### src/rtl/uart_arb_pkg.sv
// Shared types and constants for the UART requester arbiter.
// Provides the FSM state encoding and the ctrl codes driven towards the UART FSM.
package uart_arb_pkg;

  typedef enum logic [1:0] {
    IDLE  = 2'd0,
    ISSUE = 2'd1,
    WAIT  = 2'd2,
    CLEAR = 2'd3
  } arb_state_e;

  localparam logic [1:0] CTRL_TX   = 2'b01;
  localparam logic [1:0] CTRL_RX   = 2'b10;
  localparam logic [1:0] CTRL_NONE = 2'b00;

  function automatic logic [1:0] ctrl_for_dir(input logic dir);
    return dir ? CTRL_TX : CTRL_RX;
  endfunction

endpackage

### src/rtl/uart_req_arbiter_if.sv
// Bundle of requester-side and UART-side signals seen by the arbiter.
// The slave modport is the arbiter view; master is the requesters plus UART FSM.
interface uart_req_arbiter_if #(
  parameter int NUM_REQ = 4
);
  // Handshake: req[i] is a level held by requester i until it sees done[i] or err[i];
  // req_write[i] is only sampled on the grant edge. PREADY from the UART ends a
  // transfer; transfer is a one-cycle start strobe and gnt stays one-hot until done/err.
  logic [NUM_REQ-1:0] req;
  logic [NUM_REQ-1:0] req_write;
  logic               uart_run_flag;
  logic               PREADY;
  logic               transfer;
  logic               PWRITE;
  logic [1:0]         ctrl;
  logic [NUM_REQ-1:0] gnt;
  logic [NUM_REQ-1:0] done;
  logic [NUM_REQ-1:0] err;
  logic               busy;

  modport slave (
    input  req, req_write, uart_run_flag, PREADY,
    output transfer, PWRITE, ctrl, gnt, done, err, busy
  );

  modport master (
    output req, req_write, uart_run_flag, PREADY,
    input  transfer, PWRITE, ctrl, gnt, done, err, busy
  );

endinterface

### src/rtl/uart_req_arbiter_rr_pick.sv
// Combinational round-robin pick: first set request strictly after rr_ptr,
// wrapping modulo NUM_REQ, so the last-served requester ranks lowest.
module rr_pick #(
  parameter  int NUM_REQ = 4,
  localparam int IDX_W   = (NUM_REQ > 1) ? $clog2(NUM_REQ) : 1
) (
  input  logic [NUM_REQ-1:0] req,
  input  logic [IDX_W-1:0]   rr_ptr,
  output logic [IDX_W-1:0]   winner,
  output logic               valid
);

  logic [IDX_W-1:0] cand;

  always_comb begin
    winner = '0;
    valid  = 1'b0;
    cand   = '0;
    for (int i = 1; i <= NUM_REQ; i++) begin
      cand = IDX_W'((int'(rr_ptr) + i) % NUM_REQ);
      if (!valid && req[cand]) begin
        valid  = 1'b1;
        winner = cand;
      end
    end
  end

endmodule

### src/rtl/uart_req_arbiter.sv
// Round-robin arbiter sharing one UART transfer FSM between NUM_REQ requesters.
// All outputs are registered; ISSUE launches the strobe, WAIT watches PREADY/timeout.
module uart_req_arbiter
  import uart_arb_pkg::*;
#(
  parameter int NUM_REQ     = 4,
  parameter int TIMEOUT_CYC = 1023
) (
  input  logic                     PCLK,
  input  logic                     PRESET,
  uart_req_arbiter_if.slave        bus,
  output arb_state_e               dbg_state
);

  localparam int TO_W  = $clog2(TIMEOUT_CYC + 1);
  localparam int IDX_W = (NUM_REQ > 1) ? $clog2(NUM_REQ) : 1;

  arb_state_e         state_q, state_d;
  logic [NUM_REQ-1:0] gnt_q, gnt_d;
  logic [NUM_REQ-1:0] done_q, done_d;
  logic [NUM_REQ-1:0] err_q, err_d;
  logic               transfer_q, transfer_d;
  logic               pwrite_q, pwrite_d;
  logic [1:0]         ctrl_q, ctrl_d;
  logic [TO_W-1:0]    cnt_q, cnt_d;
  logic [IDX_W-1:0]   rr_ptr_q, rr_ptr_d;
  logic [IDX_W-1:0]   win_q, win_d;
  logic               dir_q, dir_d;

  logic [IDX_W-1:0]   pick_win;
  logic               pick_valid;

  rr_pick #(.NUM_REQ(NUM_REQ)) u_rr_pick (
    .req    (bus.req),
    .rr_ptr (rr_ptr_q),
    .winner (pick_win),
    .valid  (pick_valid)
  );

  always_comb begin
    state_d    = state_q;
    gnt_d      = gnt_q;
    done_d     = '0;
    err_d      = '0;
    transfer_d = 1'b0;
    pwrite_d   = pwrite_q;
    ctrl_d     = ctrl_q;
    cnt_d      = cnt_q;
    rr_ptr_d   = rr_ptr_q;
    win_d      = win_q;
    dir_d      = dir_q;

    unique case (state_q)
      IDLE: begin
        if (bus.uart_run_flag && pick_valid) begin
          gnt_d   = NUM_REQ'(1) << pick_win;
          win_d   = pick_win;
          dir_d   = bus.req_write[pick_win];
          state_d = ISSUE;
        end
      end

      ISSUE: begin
        transfer_d = 1'b1;
        pwrite_d   = dir_q;
        ctrl_d     = ctrl_for_dir(dir_q);
        cnt_d      = '0;
        state_d    = WAIT;
      end

      WAIT: begin
        cnt_d = cnt_q + 1'b1;
        // Completion beats timeout, which beats a run-flag abort.
        if (bus.PREADY) begin
          done_d   = gnt_q;
          rr_ptr_d = win_q;
          state_d  = CLEAR;
        end else if (cnt_q == TO_W'(TIMEOUT_CYC)) begin
          err_d    = gnt_q;
          rr_ptr_d = win_q;
          state_d  = CLEAR;
        end else if (!bus.uart_run_flag) begin
          err_d    = gnt_q;
          rr_ptr_d = win_q;
          state_d  = CLEAR;
        end
      end

      CLEAR: begin
        gnt_d    = '0;
        ctrl_d   = CTRL_NONE;
        pwrite_d = 1'b0;
        state_d  = IDLE;
      end

      default: state_d = IDLE;
    endcase
  end

  always_ff @(posedge PCLK) begin
    if (PRESET) begin
      state_q    <= IDLE;
      gnt_q      <= '0;
      done_q     <= '0;
      err_q      <= '0;
      transfer_q <= 1'b0;
      pwrite_q   <= 1'b0;
      ctrl_q     <= CTRL_NONE;
      cnt_q      <= '0;
      rr_ptr_q   <= IDX_W'(NUM_REQ - 1);
      win_q      <= '0;
      dir_q      <= 1'b0;
    end else begin
      state_q    <= state_d;
      gnt_q      <= gnt_d;
      done_q     <= done_d;
      err_q      <= err_d;
      transfer_q <= transfer_d;
      pwrite_q   <= pwrite_d;
      ctrl_q     <= ctrl_d;
      cnt_q      <= cnt_d;
      rr_ptr_q   <= rr_ptr_d;
      win_q      <= win_d;
      dir_q      <= dir_d;
    end
  end

  assign bus.gnt      = gnt_q;
  assign bus.done     = done_q;
  assign bus.err      = err_q;
  assign bus.transfer = transfer_q;
  assign bus.PWRITE   = pwrite_q;
  assign bus.ctrl     = ctrl_q;
  assign bus.busy     = (state_q != IDLE);
  assign dbg_state    = state_q;

endmodule

### src/flat_wrapper.sv
// flat-port wrapper written by rule: the top's interface ports become plain ports
module uart_req_arbiter_flat import uart_arb_pkg::*;
#(
  parameter int NUM_REQ     = 4,
  parameter int TIMEOUT_CYC = 1023
)
  (PCLK, PRESET, dbg_state, bus_req, bus_req_write, bus_uart_run_flag, bus_PREADY, bus_transfer, bus_PWRITE, bus_ctrl, bus_gnt, bus_done, bus_err, bus_busy);
  uart_req_arbiter_if #(.NUM_REQ(NUM_REQ)) bus_i ();
  input  logic PCLK;
  input  logic PRESET;
  output arb_state_e dbg_state;
  input wire logic [$bits(bus_i.req)-1:0] bus_req;
  input wire logic [$bits(bus_i.req_write)-1:0] bus_req_write;
  input wire logic [$bits(bus_i.uart_run_flag)-1:0] bus_uart_run_flag;
  input wire logic [$bits(bus_i.PREADY)-1:0] bus_PREADY;
  output wire logic [$bits(bus_i.transfer)-1:0] bus_transfer;
  output wire logic [$bits(bus_i.PWRITE)-1:0] bus_PWRITE;
  output wire logic [$bits(bus_i.ctrl)-1:0] bus_ctrl;
  output wire logic [$bits(bus_i.gnt)-1:0] bus_gnt;
  output wire logic [$bits(bus_i.done)-1:0] bus_done;
  output wire logic [$bits(bus_i.err)-1:0] bus_err;
  output wire logic [$bits(bus_i.busy)-1:0] bus_busy;
  assign bus_i.req = bus_req;
  assign bus_i.req_write = bus_req_write;
  assign bus_i.uart_run_flag = bus_uart_run_flag;
  assign bus_i.PREADY = bus_PREADY;
  assign bus_transfer = bus_i.transfer;
  assign bus_PWRITE = bus_i.PWRITE;
  assign bus_ctrl = bus_i.ctrl;
  assign bus_gnt = bus_i.gnt;
  assign bus_done = bus_i.done;
  assign bus_err = bus_i.err;
  assign bus_busy = bus_i.busy;
  uart_req_arbiter #(.NUM_REQ(NUM_REQ), .TIMEOUT_CYC(TIMEOUT_CYC)) u_core (.PCLK(PCLK), .PRESET(PRESET), .bus(bus_i), .dbg_state(dbg_state));
endmodule
### config.mk
export PLATFORM = asap7
export DESIGN_NAME = uart_req_arbiter_flat
export DESIGN_NICKNAME = d
export VERILOG_FILES = /design/src/rtl/uart_arb_pkg.sv /design/src/rtl/uart_req_arbiter_if.sv /design/src/rtl/uart_req_arbiter_rr_pick.sv /design/src/rtl/uart_req_arbiter.sv /design/src/flat_wrapper.sv
export SDC_FILE = /design/constraint.sdc
export NUM_CORES = 1
export LEC_CHECK = 0
export ABC_AREA = 1
export CAP_MARGIN = 5
export CORE_MARGIN = 1
export CORE_UTILIZATION = 36
export CORNER = BC
export CTS_CLUSTER_SIZE = 16
export DETAILED_ROUTE_END_ITERATION = 12
export DONT_BUFFER_PORTS = 1
export PLACE_DENSITY_LB_ADDON = 0.2
export SYNTH_ARGS = -nofsm -noshare
export SYNTH_HDL_FRONTEND = slang
export SYNTH_SLANG_ARGS = --single-unit
### constraint.sdc
# times in ps, capacitances in fF
create_clock -name PCLK -period 280 [get_ports PCLK]
set_input_delay 28 -clock PCLK [delete_from_list [all_inputs] [get_ports PCLK]]
set_output_delay 28 -clock PCLK [all_outputs]
set_load 0.5 [all_outputs]
# Word level (Yosys, flattened, before mapping)
# Index checks and enable logic that the tools add are counted.
# classes
n_addsub	5
n_lt_le_gt_ge	5
eq_ne	7
shifts	1
muxes	35
bitwise	2
n_reduce_logical	18
# ops
cell	count
$mux 2	12
$pmux 10 s2	1
$lt 2x3->1 const B	5
$mux 4	3
$add 10x1->10 const B	1
$bmux 1 s2	5
$eq 10x10->1 const B	1
$mux 1	10
$pmux 2 s4	1
$pmux 4 s2	1
$reduce_and 2->1	4
$reduce_bool 2->1	4
$reduce_or 3->1	2
$add 2x1->2 const B	2
$add 2x2->2 const B	2
$eq 2x2->1 const B	2
$logic_and 1x1->1	4
$ne 4x3->1 const B	1
$pmux 2 s2	1
$shl 1x2->4 const A	1
$logic_not 1->1	3
$ne 3x1->1 const B	1
$eq 2x1->1 const B	1
$logic_not 2->1	1
3 further kinds	4
# word_totals
register_bits	33
in_bits	12
wordCells	84

# Depth between registers and ports, before layout
# Gate-level depths: netlist of run 1.
# logic_depth
ltp_word	16
depth_mapped	12
mapped_depth_nobuf	12

# Modules after synthesis
# From an unflattened synthesis of run 1, not the netlist that was laid out.
# unflattened
hier_cells	229
hier_area_um2	27.979
# modules_own_cells
mod	instances	cells_per_inst	area_per_inst_um2	seq_area_each_um2
uart_req_arbiter	1	174	22.526	9.331
rr_pick	1	55	5.453	0.000

# Least setup slack after synthesis of run 1
# OpenSTA, ideal clock, no wires.
# synth_timing
path_kind	reg2reg
from	reg u_core.rr_ptr_q[0]
to	reg u_core.gnt_q[2], in the netlist u_core.bus.gnt[2]
setup_ps	15.1
arrival_ps	201.1
required_time_ps	264.9
setup_slack_ps	63.8
path_stages_with_launch	10
period_less_slack_ps	216.2
cell_sequence	DFFHQNx1 INVx3 NAND2x1 AOI21x1 NOR2x2 AOI211x1 NOR2x2 INVx2 AND2x2 OA21x2
# synth_via
elab_chain_cells	16
word_cells_on_any_way	32
cone_classes	add/sub: 4; eq/ne: 1; shift: 1; mux: 18; reduce/logical: 8
# synth_lines
element	line	text
start, declared	uart_req_arbiter.sv:26	logic [IDX_W-1:0] rr_ptr_q, rr_ptr_d;
start signal, assigned	uart_req_arbiter.sv:110	rr_ptr_q <= IDX_W'(NUM_REQ - 1);
start signal, assigned	uart_req_arbiter.sv:122	rr_ptr_q <= rr_ptr_d;
$add 2x1->2	uart_req_arbiter_rr_pick.sv:20	cand = IDX_W'((int'(rr_ptr) + i) % NUM_REQ);
$bmux 1 s2	uart_req_arbiter_rr_pick.sv:21	if (!valid && req[cand]) begin
$mux 1 (implied by the code)	uart_req_arbiter_rr_pick.sv:21	
$mux 1	uart_req_arbiter_rr_pick.sv:21	
$logic_not 1->1	uart_req_arbiter_rr_pick.sv:21	
$logic_and 1x1->1	uart_req_arbiter_rr_pick.sv:21	
$mux 1	uart_req_arbiter_rr_pick.sv:21	
$logic_not 1->1	uart_req_arbiter_rr_pick.sv:21	
$logic_and 1x1->1	uart_req_arbiter_rr_pick.sv:21	
$mux 1	uart_req_arbiter_rr_pick.sv:21	
$logic_not 1->1	uart_req_arbiter_rr_pick.sv:21	
$logic_and 1x1->1	uart_req_arbiter_rr_pick.sv:21	
$mux 2 or $mux 1 (tied branches)	uart_req_arbiter_rr_pick.sv:21	
$shl 1x2->4 or $logic_and 1x1->1 (tied branches)	uart_req_arbiter.sv:56, uart_req_arbiter.sv:55	
$mux 4 or $ne 2x1->1 (tied branches)	-	
$pmux 4 s2 or $reduce_and 2->1 (tied branches)	-	
end signal, assigned	uart_req_arbiter.sv:115	gnt_q <= gnt_d;
end, declared	uart_req_arbiter.sv:19	logic [NUM_REQ-1:0] gnt_q, gnt_d;
# Several ways; a longest one is shown, not always the timed one. The select of a mux whose other input is x is not followed.
# A chain may end at the register's enable or synchronous reset.

# Worst setup path after layout of run 1
# layout_timing
from	reg u_core.rr_ptr_q[0]
to	reg u_core.dir_q
# layout_via
elab_chain_cells	15
word_cells_on_any_way	30
cone_classes	add/sub: 4; mux: 18; reduce/logical: 8
# layout_lines
element	line	text
$add 2x1->2	uart_req_arbiter_rr_pick.sv:20	
$bmux 1 s2	uart_req_arbiter_rr_pick.sv:21	
$mux 1 (implied by the code)	uart_req_arbiter_rr_pick.sv:21	
$mux 1	uart_req_arbiter_rr_pick.sv:21	
$logic_not 1->1	uart_req_arbiter_rr_pick.sv:21	
$logic_and 1x1->1	uart_req_arbiter_rr_pick.sv:21	
$mux 1	uart_req_arbiter_rr_pick.sv:21	
$logic_not 1->1	uart_req_arbiter_rr_pick.sv:21	
$logic_and 1x1->1	uart_req_arbiter_rr_pick.sv:21	
$mux 1	uart_req_arbiter_rr_pick.sv:21	
$logic_not 1->1	uart_req_arbiter_rr_pick.sv:21	
$logic_and 1x1->1	uart_req_arbiter_rr_pick.sv:21	
$mux 2 or $mux 1 (tied branches)	uart_req_arbiter_rr_pick.sv:21	
$bmux 1 s2 or $logic_and 1x1->1 (tied branches)	uart_req_arbiter.sv:58, uart_req_arbiter.sv:55	
$mux 1 (implied by the code) or $reduce_and 2->1 (tied branches)	-	
end signal, assigned	uart_req_arbiter.sv:124	dir_q <= dir_d;
end, declared	uart_req_arbiter.sv:28	logic dir_q, dir_d;
# Several ways; a longest one is shown, not always the timed one. The select of a mux whose other input is x is not followed.

==> results.ini, run 1 <==
[timing]
rsz0062_at_grt = no
fin_crit_ps = 234
tns_ps = 0
maxSlewViolCount = 0
fin_crit_sh_pct = 83.4
hold_viol_final = 0
relSlewSlack_pct = 72.9
setup_viol = 0
fmax_ghz = 4.28
clock_skew_ps = 3.04
worst-slew-pin-transition_ps = 86.7

[cells_and_area]
diodes = 0
area_growth_syn_to_layout_pct = 8.62
final_layout_size_suffix_gt1_share_pct = 27.9
fillCellCount = 397
nNetsFinal = 251
fin_util_pct = 39.8

[clock_network]
clkSlewWorstSetupHoldPaths_ps = 23
cts_buffers = 5
cts_root_buffer = BUFx2
clockBufferDepth = 2
cts_resized = 0
clock_sinks = 32
htreeDepth = 2
cts_tree = done
clk_latency_ps = 37

[synth]
yosys.area_share.xor_xnor_pct = 0.582
avgSynthCellArea_um2 = 0.118
netlist_instances = 233
synthAdderAreaFrac_pct = 0
synth_fp_nets = 245
yosys_warnings = 1
synth_compound_area_share_pct = 17.9
yosysUniqueCellTypes = 27
synth_seq_cells = 32
yosys.area_share.simple_pct = 36.3
synth_comb_area_leader = simple AND/OR/NAND/NOR gates
syn_area_um2 = 27.6
ys_seq_area_share_pct = 33.9

[place]
port_buffers = 0
dp_hpwl_um = 371
place.gp.congestion = 0.512

[global_route]
grt-ovfl-total = 0
grt_max_degree = 18
grt_pass1_vias = 1727
grt_first_pass_wirelength_um = 763
grt_usage_pct = 5.33

[critical_path]
cp-end-kind = flop
reg2reg_depth = 10
r2r_end = u_core.dir_q$_SDFFE_PP0P_
crit_chain = BUFx3 > NAND2x2 > OAI21x1 > NAND2x1 > NAND2x1 > AOI211x1 > NOR2x2 > NAND2x1 > NAND3x1 > AOI21x1
critPathLaunchType = flop
crit_path_frequent_cell = NAND2x1
crit_required_ps = 307
rrSetupSlack_ps = 46
worstSetupPathType = reg2reg
crit_path_max_incr_delay_ps = 61
slowest_stage = DFFHQNx1
cp.arrival_ps = 261
reg2reg_from = u_core.rr_ptr_q[0]$_SDFFE_PP1P_
path_max_fanout = 6

[power_and_ir_drop]
p_total_mw = 0.442
leakage_nw = 17.9
p_per_area_mw_per_mm2 = 14800
irDropWorstVdd_mv = 3.10

[route]
wl_per_cell_um = 1.50
vias = 1659
antenna_left = 0
drc = 0
m2Wirelength_um = 191
route.m4.wl_um = 41
via_per_inst = 5.46
drt_wl_total_um = 455
route.m3.wl_um = 202
first_pass_iters = 3
routed.top_layer = M5
drt-initial-drc-count = 23

[floorplan]
ios = 31
die_area_um2 = 116
rows = 32
die_w_um = 10.7
initial_core_util_pct = 36.7
core_area_um2 = 75.1
die_h_um = 10.7

[flow_run]
maxCapViolCount = 0

[hold_path]
hold_class = in2reg
hold_path_end = u_core.dir_q$_SDFFE_PP0P_
hp-start = bus_req_write[3]
worstHoldPathCells = 4

[status]
status = complete, no violations

==> stage by stage <==
step	instance area (um^2)	setup WS, ps	hold WS (ps)	cells
floorplan	27.6	63.8	29.0	233
global placement	29.0	46.0	25.9	294
detailed placement	29.0	43.0	26.3	294
CTS	29.9	45.6	3.10	304
global route	29.9	35.4	1.43	304
finish	29.9	46.5	3.63	304
==> worst max path at each step <==
stage | startpoint | endpoint | slack, ps | depth (start not counted)
floorplan | u_core.rr_ptr_q[0]$_SDFFE_PP1P_ | u_core.bus.gnt[2]$_SDFFE_PP0P_ | 64 | 9
global placement | u_core.rr_ptr_q[0]$_SDFFE_PP1P_ | u_core.bus.gnt[2]$_SDFFE_PP0P_ | 46 | 10
detailed placement | u_core.rr_ptr_q[0]$_SDFFE_PP1P_ | u_core.bus.gnt[1]$_SDFFE_PP0P_ | 43 | 8
CTS | u_core.rr_ptr_q[0]$_SDFFE_PP1P_ | u_core.dir_q$_SDFFE_PP0P_ | 46 | 10
global route | u_core.rr_ptr_q[0]$_SDFFE_PP1P_ | u_core.dir_q$_SDFFE_PP0P_ | 35 | 10
finish | u_core.rr_ptr_q[0]$_SDFFE_PP1P_ | u_core.dir_q$_SDFFE_PP0P_ | 46 | 10
==> logic make-up (layout without fill, tap and decap cells) <==
kind of cell    count (synthesis)  after routing
simple gates                   96             96
xor+xnor                        1              1
compound gates                 44             44
buf+inv                        60             67
flops                          32             32
==> power by group <==
part	internal (mW)	leakage, nW	switching [mW]
Sequential	0.187	5.18	0.00934
Combinational	0.0454	12.2	0.0857
Clock	0.0545	0.538	0.0603
Total	0.287	17.9	0.155
==> per-layer routing <==
layer | global-route usage (%) | vias to the layer above
M7 | 0 | -
M6 | 0 | 0
M5 | 1.71 | 0
M4 | 2.83 | 20
M3 | 10.1 | 52
M2 | 11.5 | 851
M1 | - | 736
==> flip-flops by register name (all words and copies together), names as in the netlist, 2 cells and up <==
register          cells
u_core.cnt_q         10
u_core.bus.done       4
u_core.bus.err        4
u_core.bus.gnt        4
u_core.bus.ctrl       2
u_core.dbg_state      2
u_core.rr_ptr_q       2
u_core.win_q          2
==> timing repair <==
| item | CTS | global route |
|---|---|---|
| setup buffers | 0 | 0 |
| hold buffers | 2 | 0 |
| hold endpoints to repair | 10 | 0 |
| endpoints found under the setup margin | 0 | 0 |
==> cells in the final DEF, fill, tap and decap left out, types with 6 or more instances in the layout <==
cell type  synthesis  final
NOR2x2            10     10
DFFHQNx1          32     32
AND2x2            13     13
NOR2x1            17     17
AO21x1             7      7
OA21x2             8      8
NAND2x2            9      9
AOI21x1           11     11
INVx1             46     46
BUFx2              4      8
INVx2              6      6
NAND2x1           22     22
OAI21x1            8      8
AND3x1            13     13
==> synthesized netlist by cell type (all sizes together) <==
| cell | number | area [um^2] |
|---|---|---|
| OA21 | 8 | 0.816 |
| NAND3 | 1 | 0.160 |
| OAI21 | 8 | 0.933 |
| AND2 | 14 | 1.28 |
| OR4 | 1 | 0.102 |
| AO21 | 7 | 0.612 |
| OR3 | 1 | 0.0875 |
| NAND2 | 31 | 3.24 |
| AND4 | 4 | 0.408 |
| AOI21 | 11 | 1.28 |
| AOI211 | 1 | 0.175 |
| INV | 55 | 2.58 |
| DFFHQN | 32 | 9.33 |
| AND3 | 13 | 1.14 |
| NOR2 | 27 | 2.95 |
| AO32 | 3 | 0.350 |
| XOR2 | 1 | 0.160 |
| NOR3 | 4 | 0.642 |
| BUF | 5 | 0.554 |
| OA211 | 4 | 0.467 |
| OAI22 | 2 | 0.292 |
==> critical path, delay by kind of cell, from the launching register on <==
kind | cells | cell delay [ps]
DFF | 1 | 61
AOI/OAI and AO/OA | 3 | 51
buffers and inverters | 1 | 28
and+or+nand+nor | 6 | 82
==> final cells by class <==
| type | count | area, um^2 | share of cell area (%) |
|---|---|---|---|
| Tap cell | 64 | 1.87 | 6.23 |
| Clock buffer | 7 | 0.671 | 2.24 |
| Multi-Input combinational cell | 141 | 15.1 | 50.4 |
| Timing Repair Buffer | 4 | 0.321 | 1.07 |
| Inverter | 55 | 2.58 | 8.62 |
| Clock inverter | 1 | 0.0729 | 0.244 |
| Sequential cell | 32 | 9.33 | 31.2 |
(Power assumes the default switching activity.)
==> run 2, diff against run 1 <==
==> constraint.sdc (replaced) <==
# times in ps, capacitances in fF
create_clock -name PCLK -period 217 [get_ports PCLK]
set_input_delay 21.7 -clock PCLK [delete_from_list [all_inputs] [get_ports PCLK]]
set_output_delay 21.7 -clock PCLK [all_outputs]
set_load 0.5 [all_outputs]
==> run 2 against run 1 <==
  * Critical path depth stayed put
  * Cell area rose by 7.3%
  * Core utilization is 2.9 points higher
  * Largest cell class unchanged
==> results.ini, run 2 (synthesized netlist as in run 1, its figures left out) <==
[cells_and_area]
diodes = 0  ; unchanged
final_layout_size_suffix_gt1_share_pct = 34.0  ; +6.1 points
area_growth_syn_to_layout_pct = 16.6
nNetsFinal = 270  ; +7.6%
regMostFlops = u_core.cnt_q
final_common_cell = INVx1
largest_register_ffs = 10  ; unchanged
fillCellCount = 405  ; +2.0%
seq_area_um2 = 9.33  ; unchanged
final_cell_mix = INVx1, DFFHQNx1, NAND2x1
multi_input_area_um2 = 15.2  ; +0.77%
fin_util_pct = 42.8  ; +2.9 points

[global_route]
grt_usage_pct = 5.24  ; -0.095 points
grt_max_degree = 18  ; unchanged
grt_first_pass_wirelength_um = 750  ; -1.7%
grt_pass1_vias = 1662  ; -3.8%
grt-ovfl-total = 0  ; unchanged

[power_and_ir_drop]
leakage_nw = 20.2  ; +13%
seqPwrFrac_pct = 38.5  ; -5.9 points
irDropWorstVdd_mv = 3.72  ; +20%
power.internal_mw = 0.440  ; +53%
p_per_area_mw_per_mm2 = 20300  ; +37%
p_comb_share_pct = 29.2  ; -0.5 points
p_switching_mw = 0.212  ; +36%
clockPowerShare_pct = 32.3  ; +6.4 points
switching_share_pct = 32.5  ; -2.7 points
p_total_mw = 0.652  ; +47%

[hold_path]
hold_class = in2reg

[route]
antenna_left = 0  ; unchanged
first_pass_iters = 2  ; -1
vias = 1720  ; +3.7%
wl_per_cell_um = 1.44  ; -4.0%
drt_wl_total_um = 464  ; +2.0%
drc = 0  ; unchanged
via_per_inst = 5.33  ; -2.4%
drt-initial-drc-count = 16  ; -30%

[timing]
fmax_ghz = 4.69  ; +9.6%
hold_viol_final = 0  ; unchanged
hold_slack_ps = 2.78  ; -0.848 ps
worst-slew-pin-transition_ps = 85.3  ; -1.36 ps
tns_ps = 0  ; unchanged
fin_crit_sh_pct = 98.2  ; +15 points
setup_slack_ps = 3.86  ; -42.6 ps
fin_crit_ps = 213  ; -20.4 ps
setup_viol = 0  ; unchanged
clock_skew_ps = 3.24  ; +0.203 ps
relSlewSlack_pct = 73.3  ; +0.43 points
maxSlewViolCount = 0  ; unchanged
rsz0062_at_grt = yes

[critical_path]
critPathLaunchType = flop
worstSetupPathType = reg2reg
cp.arrival_ps = 244  ; -17 ps
crit_required_ps = 248  ; -60 ps
crit_path_max_incr_delay_ps = 41  ; -20 ps
crit_path_frequent_cell = OA21x2
crit_chain = BUFx6f > BUFx6f > AND2x4 > NOR2x2 > NAND2x2 > OA21x2 > NAND2x2 > OA21x2 > AND2x2 > OA21x2
crit_buf_inv = 2  ; +1
cp-end-kind = flop
slowest_stage = DFFHQNx1
path_max_fanout = 8  ; +2
path_delay_family = simple AND/OR/NAND/NOR gates

[clock_network]
htreeDepth = 2  ; unchanged
clockBufferDepth = 2  ; unchanged
clock_sinks = 32  ; unchanged
clk_latency_ps = 38  ; about the same
cts_root_buffer = BUFx2
cts_tree = done
cts_buffers = 5  ; unchanged
clkSlewWorstSetupHoldPaths_ps = 25  ; +3 ps

[flow_run]
maxCapViolCount = 0  ; unchanged

[status]
status = complete, no violations

[place]
post-place-ws_ps = 0.842  ; -42.1 ps
port_buffers = 0  ; unchanged
dp_hpwl_um = 372  ; +0.19%
place.gp.congestion = 0.513  ; +0.27%

[floorplan]
rows = 32  ; unchanged
die_w_um = 10.7  ; unchanged
core_area_um2 = 75.1  ; unchanged
die_h_um = 10.7  ; unchanged
initial_core_util_pct = 36.7  ; unchanged
die_area_um2 = 116  ; unchanged
ios = 31  ; unchanged

==> run 2: repair_timing <==
| item | CTS | global route |
|---|---|---|
| endpoints found under the hold margin | 11 | 0 |
| setup buffers | 0 | 4 |
| hold buffers | 8 | 0 |
| endpoints found under the setup margin | 0 | 5 |
| resized for setup | 0 | 3 |
==> run 2: metrics by stage <==
| step | instances | area [um^2] |
|---|---|---|
| global placement | 303 | 29.9 |
| finish | 323 | 32.1 |
| CTS | 319 | 31.6 |
| detailed placement | 303 | 29.9 |
| floorplan | 233 | 27.6 |
| global route | 323 | 32.1 |
==> run 2: worst paths after layout <==
kind	startpoint	end	slack, ps	cells past startpoint
setup reg to reg	u_core.rr_ptr_q[0]$_SDFFE_PP1P_	u_core.bus.gnt[3]$_SDFFE_PP0P_	4	10
hold reg to reg	u_core.bus.gnt[1]$_SDFFE_PP0P_	u_core.bus.err[1]$_SDFF_PP0_	38	1
hold / removal	bus_req_write[0]	u_core.dir_q$_SDFFE_PP0P_	3	4
setup / recovery	u_core.rr_ptr_q[0]$_SDFFE_PP1P_	u_core.bus.gnt[3]$_SDFFE_PP0P_	4	10
==> run 2: routing by layer <==
layer  track usage (%)  routed length [um]  vias to the layer above
M1                   -                   -                      774
M2                11.3                 192                      877
M3                10.2                 214                       49
M6                   0                   0                        0
M4                2.76                  40                       20
M5                1.34                  16                        0
M7                   0                   0                        -
==> run 2: cell type report <==
type,instances,area share (%)
clock inverters,1,0.227
repair buffers,23,6.26
multi-input cells,141,47.3
flip-flops and latches,32,29.1
well taps,64,5.81
inverters,55,8.08
clock buffers,7,3.22
==> run 2: worst reg2reg max path, stage delays in order, from the launching register on <==
cell	delay [ps]
DFFHQNx1	41
BUFx6f	20
BUFx6f	17
AND2x4	16
NOR2x2	9
NAND2x2	11
OA21x2	24
NAND2x2	16
OA21x2	22
AND2x2	15
OA21x2	15
==> run 2: power by group through the flow <==
stage	clock network, mW	registers, mW	logic, mW
floorplan	0	0.260	0.161
global placement	0	0.260	0.182
detailed placement	0	0.260	0.182
CTS	0.214	0.251	0.187
global route	0.220	0.252	0.201
finish	0.211	0.251	0.190
==> run 3, diff against run 2 <==
--- a/config.mk
+++ b/config.mk
@@ -14,6 +14,8 @@
 export DETAILED_ROUTE_END_ITERATION = 12
 export DONT_BUFFER_PORTS = 1
 export PLACE_DENSITY_LB_ADDON = 0.2
+export RECOVER_POWER = 50
+export REMOVE_ABC_BUFFERS = 1
 export SYNTH_ARGS = -nofsm -noshare
 export SYNTH_HDL_FRONTEND = slang
 export SYNTH_SLANG_ARGS = --single-unit
==> run 3 against run 2 <==
  * Total power shrank 7.6%
  * Combinational power grew 5%
  * Clock power shrank 28%
  * Sequential cell count is the same
  * Worst hold slack lost 1.6 ps
  * Critical path depth grew 2
  * Register-to-register slack is essentially flat
  * Core utilization grew 0.17 points
  * Wire length grew 0.65%
  * Clock skew grew 0.17 ps
  * Critical path type unchanged
  * Critical endpoint unchanged
  * Largest power group unchanged
  * Highest routed layer unchanged
==> results.ini, run 3 (synthesized netlist as in run 1, its figures left out) <==
[critical_path]
reg2reg_depth = 12  ; +2
worstSetupPathType = reg2reg
rrSetupSlack_ps = 3  ; about the same
r2r_end = u_core.bus.gnt[3]$_SDFFE_PP0P_
crit_path_max_incr_delay_ps = 56  ; +15 ps
path_max_fanout = 4  ; -4
crit_path_frequent_cell = NOR2x2
crit_chain = INVx3 > NAND2x2 > NAND2x1 > NOR2x2 > BUFx6f > NOR2x2 > NAND2x2 > NOR2x2 > NOR2x2 > NOR2x2 > AND2x2 > OA21x2
reg2reg_from = u_core.rr_ptr_q[0]$_SDFFE_PP1P_
cp.arrival_ps = 243  ; about the same
crit_required_ps = 247  ; about the same
slowest_stage = DFFHQNx2
cp-end-kind = flop
critPathLaunchType = flop

[timing]
rsz0062_at_grt = yes
fin_crit_ps = 214  ; +0.618 ps
clock_skew_ps = 3.41  ; +0.165 ps
fmax_ghz = 4.68  ; -0.29%
relSlewSlack_pct = 73.4  ; +0.094 points
worst-slew-pin-transition_ps = 85.0  ; -0.301 ps
setup_viol = 0  ; unchanged
hold_viol_final = 0  ; unchanged
fin_crit_sh_pct = 98.5  ; +0.28 points
maxSlewViolCount = 0  ; unchanged

[cells_and_area]
final_cell_mix = INVx1, DFFHQNx1, NAND2x1
area_growth_syn_to_layout_pct = 17.0
largest_register_ffs = 10  ; unchanged
final_common_cell = INVx1
fin_util_pct = 42.9  ; +0.17 points
nNetsFinal = 274  ; +1.5%
multi_input_area_um2 = 15.3  ; +0.77%
regMostFlops = u_core.cnt_q
layoutNonFillerInstCount = 327  ; +1.2%
fillCellCount = 407  ; +0.49%
seq_area_um2 = 9.35  ; +0.16%
diodes = 0  ; unchanged
final_layout_size_suffix_gt1_share_pct = 35.7  ; +1.8 points

[route]
m2Wirelength_um = 197  ; +2.6%
drt_wl_total_um = 467  ; +0.65%
drt-initial-drc-count = 34  ; +18
via_per_inst = 5.49  ; +3.1%
route.m4.wl_um = 50  ; +25%
drc = 0  ; unchanged
route.m3.wl_um = 209  ; -2.3%
antenna_left = 0  ; unchanged
wl_per_cell_um = 1.43  ; -0.58%
first_pass_iters = 3  ; +1
vias = 1795  ; +4.4%

[power_and_ir_drop]
p_per_area_mw_per_mm2 = 18700  ; -8.0%
p_comb_share_pct = 33.1  ; +3.9 points
seqPwrFrac_pct = 41.8  ; +3.3 points
power.internal_mw = 0.391  ; -11%
p_total_mw = 0.602  ; -7.6%
switching_share_pct = 35.0  ; +2.6 points
p_switching_mw = 0.211  ; -0.35%
irDropWorstVdd_mv = 3.18  ; -15%
leakage_nw = 20.3  ; +0.43%
clockPowerShare_pct = 25.1  ; -7.2 points

[floorplan]
ios = 31  ; unchanged
die_h_um = 10.7  ; unchanged
initial_core_util_pct = 36.7  ; unchanged
die_w_um = 10.7  ; unchanged
die_area_um2 = 116  ; unchanged
core_area_um2 = 75.1  ; unchanged
rows = 32  ; unchanged

[global_route]
grt-ovfl-total = 0  ; unchanged
grt_pass1_vias = 1725  ; +3.8%
grt_max_degree = 18  ; unchanged
grt_first_pass_wirelength_um = 782  ; +4.3%
grt_usage_pct = 5.37  ; +0.13 points

[place]
port_buffers = 0  ; unchanged
placed_cells = 303  ; unchanged
dp_hpwl_um = 370  ; -0.65%
place.gp.congestion = 0.526  ; +2.5%

[clock_network]
htreeDepth = 2  ; unchanged
cts_buffers = 5  ; unchanged
clockBufferDepth = 2  ; unchanged
cts_root_buffer = BUFx2
cts_tree = done
clkSlewWorstSetupHoldPaths_ps = 24  ; about the same
clock_sinks = 32  ; unchanged
clk_latency_ps = 38  ; about the same

[hold_path]
hold_class = in2reg
hp-start = bus_req_write[0]
hold_path_end = u_core.dir_q$_SDFFE_PP0P_
worstHoldPathCells = 4  ; unchanged

[status]
status = complete, no violations

[flow_run]
maxCapViolCount = 0  ; unchanged

==> run 3: cell types whose count changed in the layout (fill, tap and decap cells not counted) <==
cell      delta
BUFx2        +2
BUFx24       -1
BUFx3        +2
BUFx6f       +1
DFFHQNx1     -1
DFFHQNx2     +1
INVx1        +1
INVx2        -1
INVx3        +1
INVx4        -1
NAND2x1      -2
NAND2x2      +2
==> run 3: power by group through the flow <==
stage	sequential, mW	combinational, mW	clock [mW]
2_1_floorplan	0.264	0.151	0
3_3_place_gp	0.261	0.181	0
3_5_place_dp	0.261	0.180	0
4_1_cts	0.252	0.188	0.153
5_1_grt	0.253	0.210	0.160
6_report	0.252	0.199	0.151
==> run 3: what timing repair did <==
item                                    4_1_cts  5_1_grt
endpoints found under the setup margin        4        5
endpoints found under the hold margin        11        0
pin swaps                                     1       24
resized for setup                             5        4
hold buffers                                  9        0
setup buffers                                 1        6
==> run 3: area by class of cell <==
class | instances | share of cell area [%]
Multi-Input combinational cell | 141 | 47.5
Clock buffer | 7 | 2.08
Sequential cell | 32 | 29.0
Clock inverter | 1 | 0.226
Tap cell | 64 | 5.79
Timing Repair Buffer | 27 | 7.46
Inverter | 55 | 7.96
==> run 3: worst max-delay path by stage <==
stage	startpoint	end	slack, ps	cells after the start
floorplan	u_core.rr_ptr_q[0]$_SDFFE_PP1P_	u_core.bus.gnt[2]$_SDFFE_PP0P_	-44	9
global placement	u_core.rr_ptr_q[0]$_SDFFE_PP1P_	u_core.bus.gnt[1]$_SDFFE_PP0P_	-4	10
detailed placement	u_core.rr_ptr_q[0]$_SDFFE_PP1P_	u_core.bus.gnt[0]$_SDFFE_PP0P_	-6	10
CTS	u_core.rr_ptr_q[0]$_SDFFE_PP1P_	u_core.bus.gnt[0]$_SDFFE_PP0P_	0.08	10
global route	u_core.rr_ptr_q[0]$_SDFFE_PP1P_	u_core.bus.gnt[3]$_SDFFE_PP0P_	-3	11
finish	u_core.rr_ptr_q[0]$_SDFFE_PP1P_	u_core.bus.gnt[3]$_SDFFE_PP0P_	3	12
==> run 3: critical path: cells and delay by family, from the launching register on <==
family | cells | cell delay [ps]
flip-flops | 1 | 56
buffers and inverters | 2 | 30
AND/OR/NAND/NOR | 9 | 102
AO/OA/AOI/OAI | 1 | 14
==> run 3: stage by stage <==
stage | TNS (ps) | hold WS, ps | worst slack [ps] | area [um^2]
after floorplan | -284 | 16.4 | -43.9 | 27.0
after global placement | -11.7 | 18.7 | -3.72 | 29.8
after detailed placement | -27.9 | 18.8 | -6.27 | 29.8
after CTS | 0 | 1.88 | 0.0789 | 31.4
after global routing | -7.20 | 1.75 | -2.92 | 32.3
final | 0 | 1.17 | 3.24 | 32.3
==> run 3: metal layers <==
layer,vias up,track usage (%),share of wire [%]
M3,74,9.90,45
M1,782,-,-
M4,11,2.33,11
M7,-,0,0
M2,928,12.4,42
M5,0,1.68,2.1
M6,0,0,0
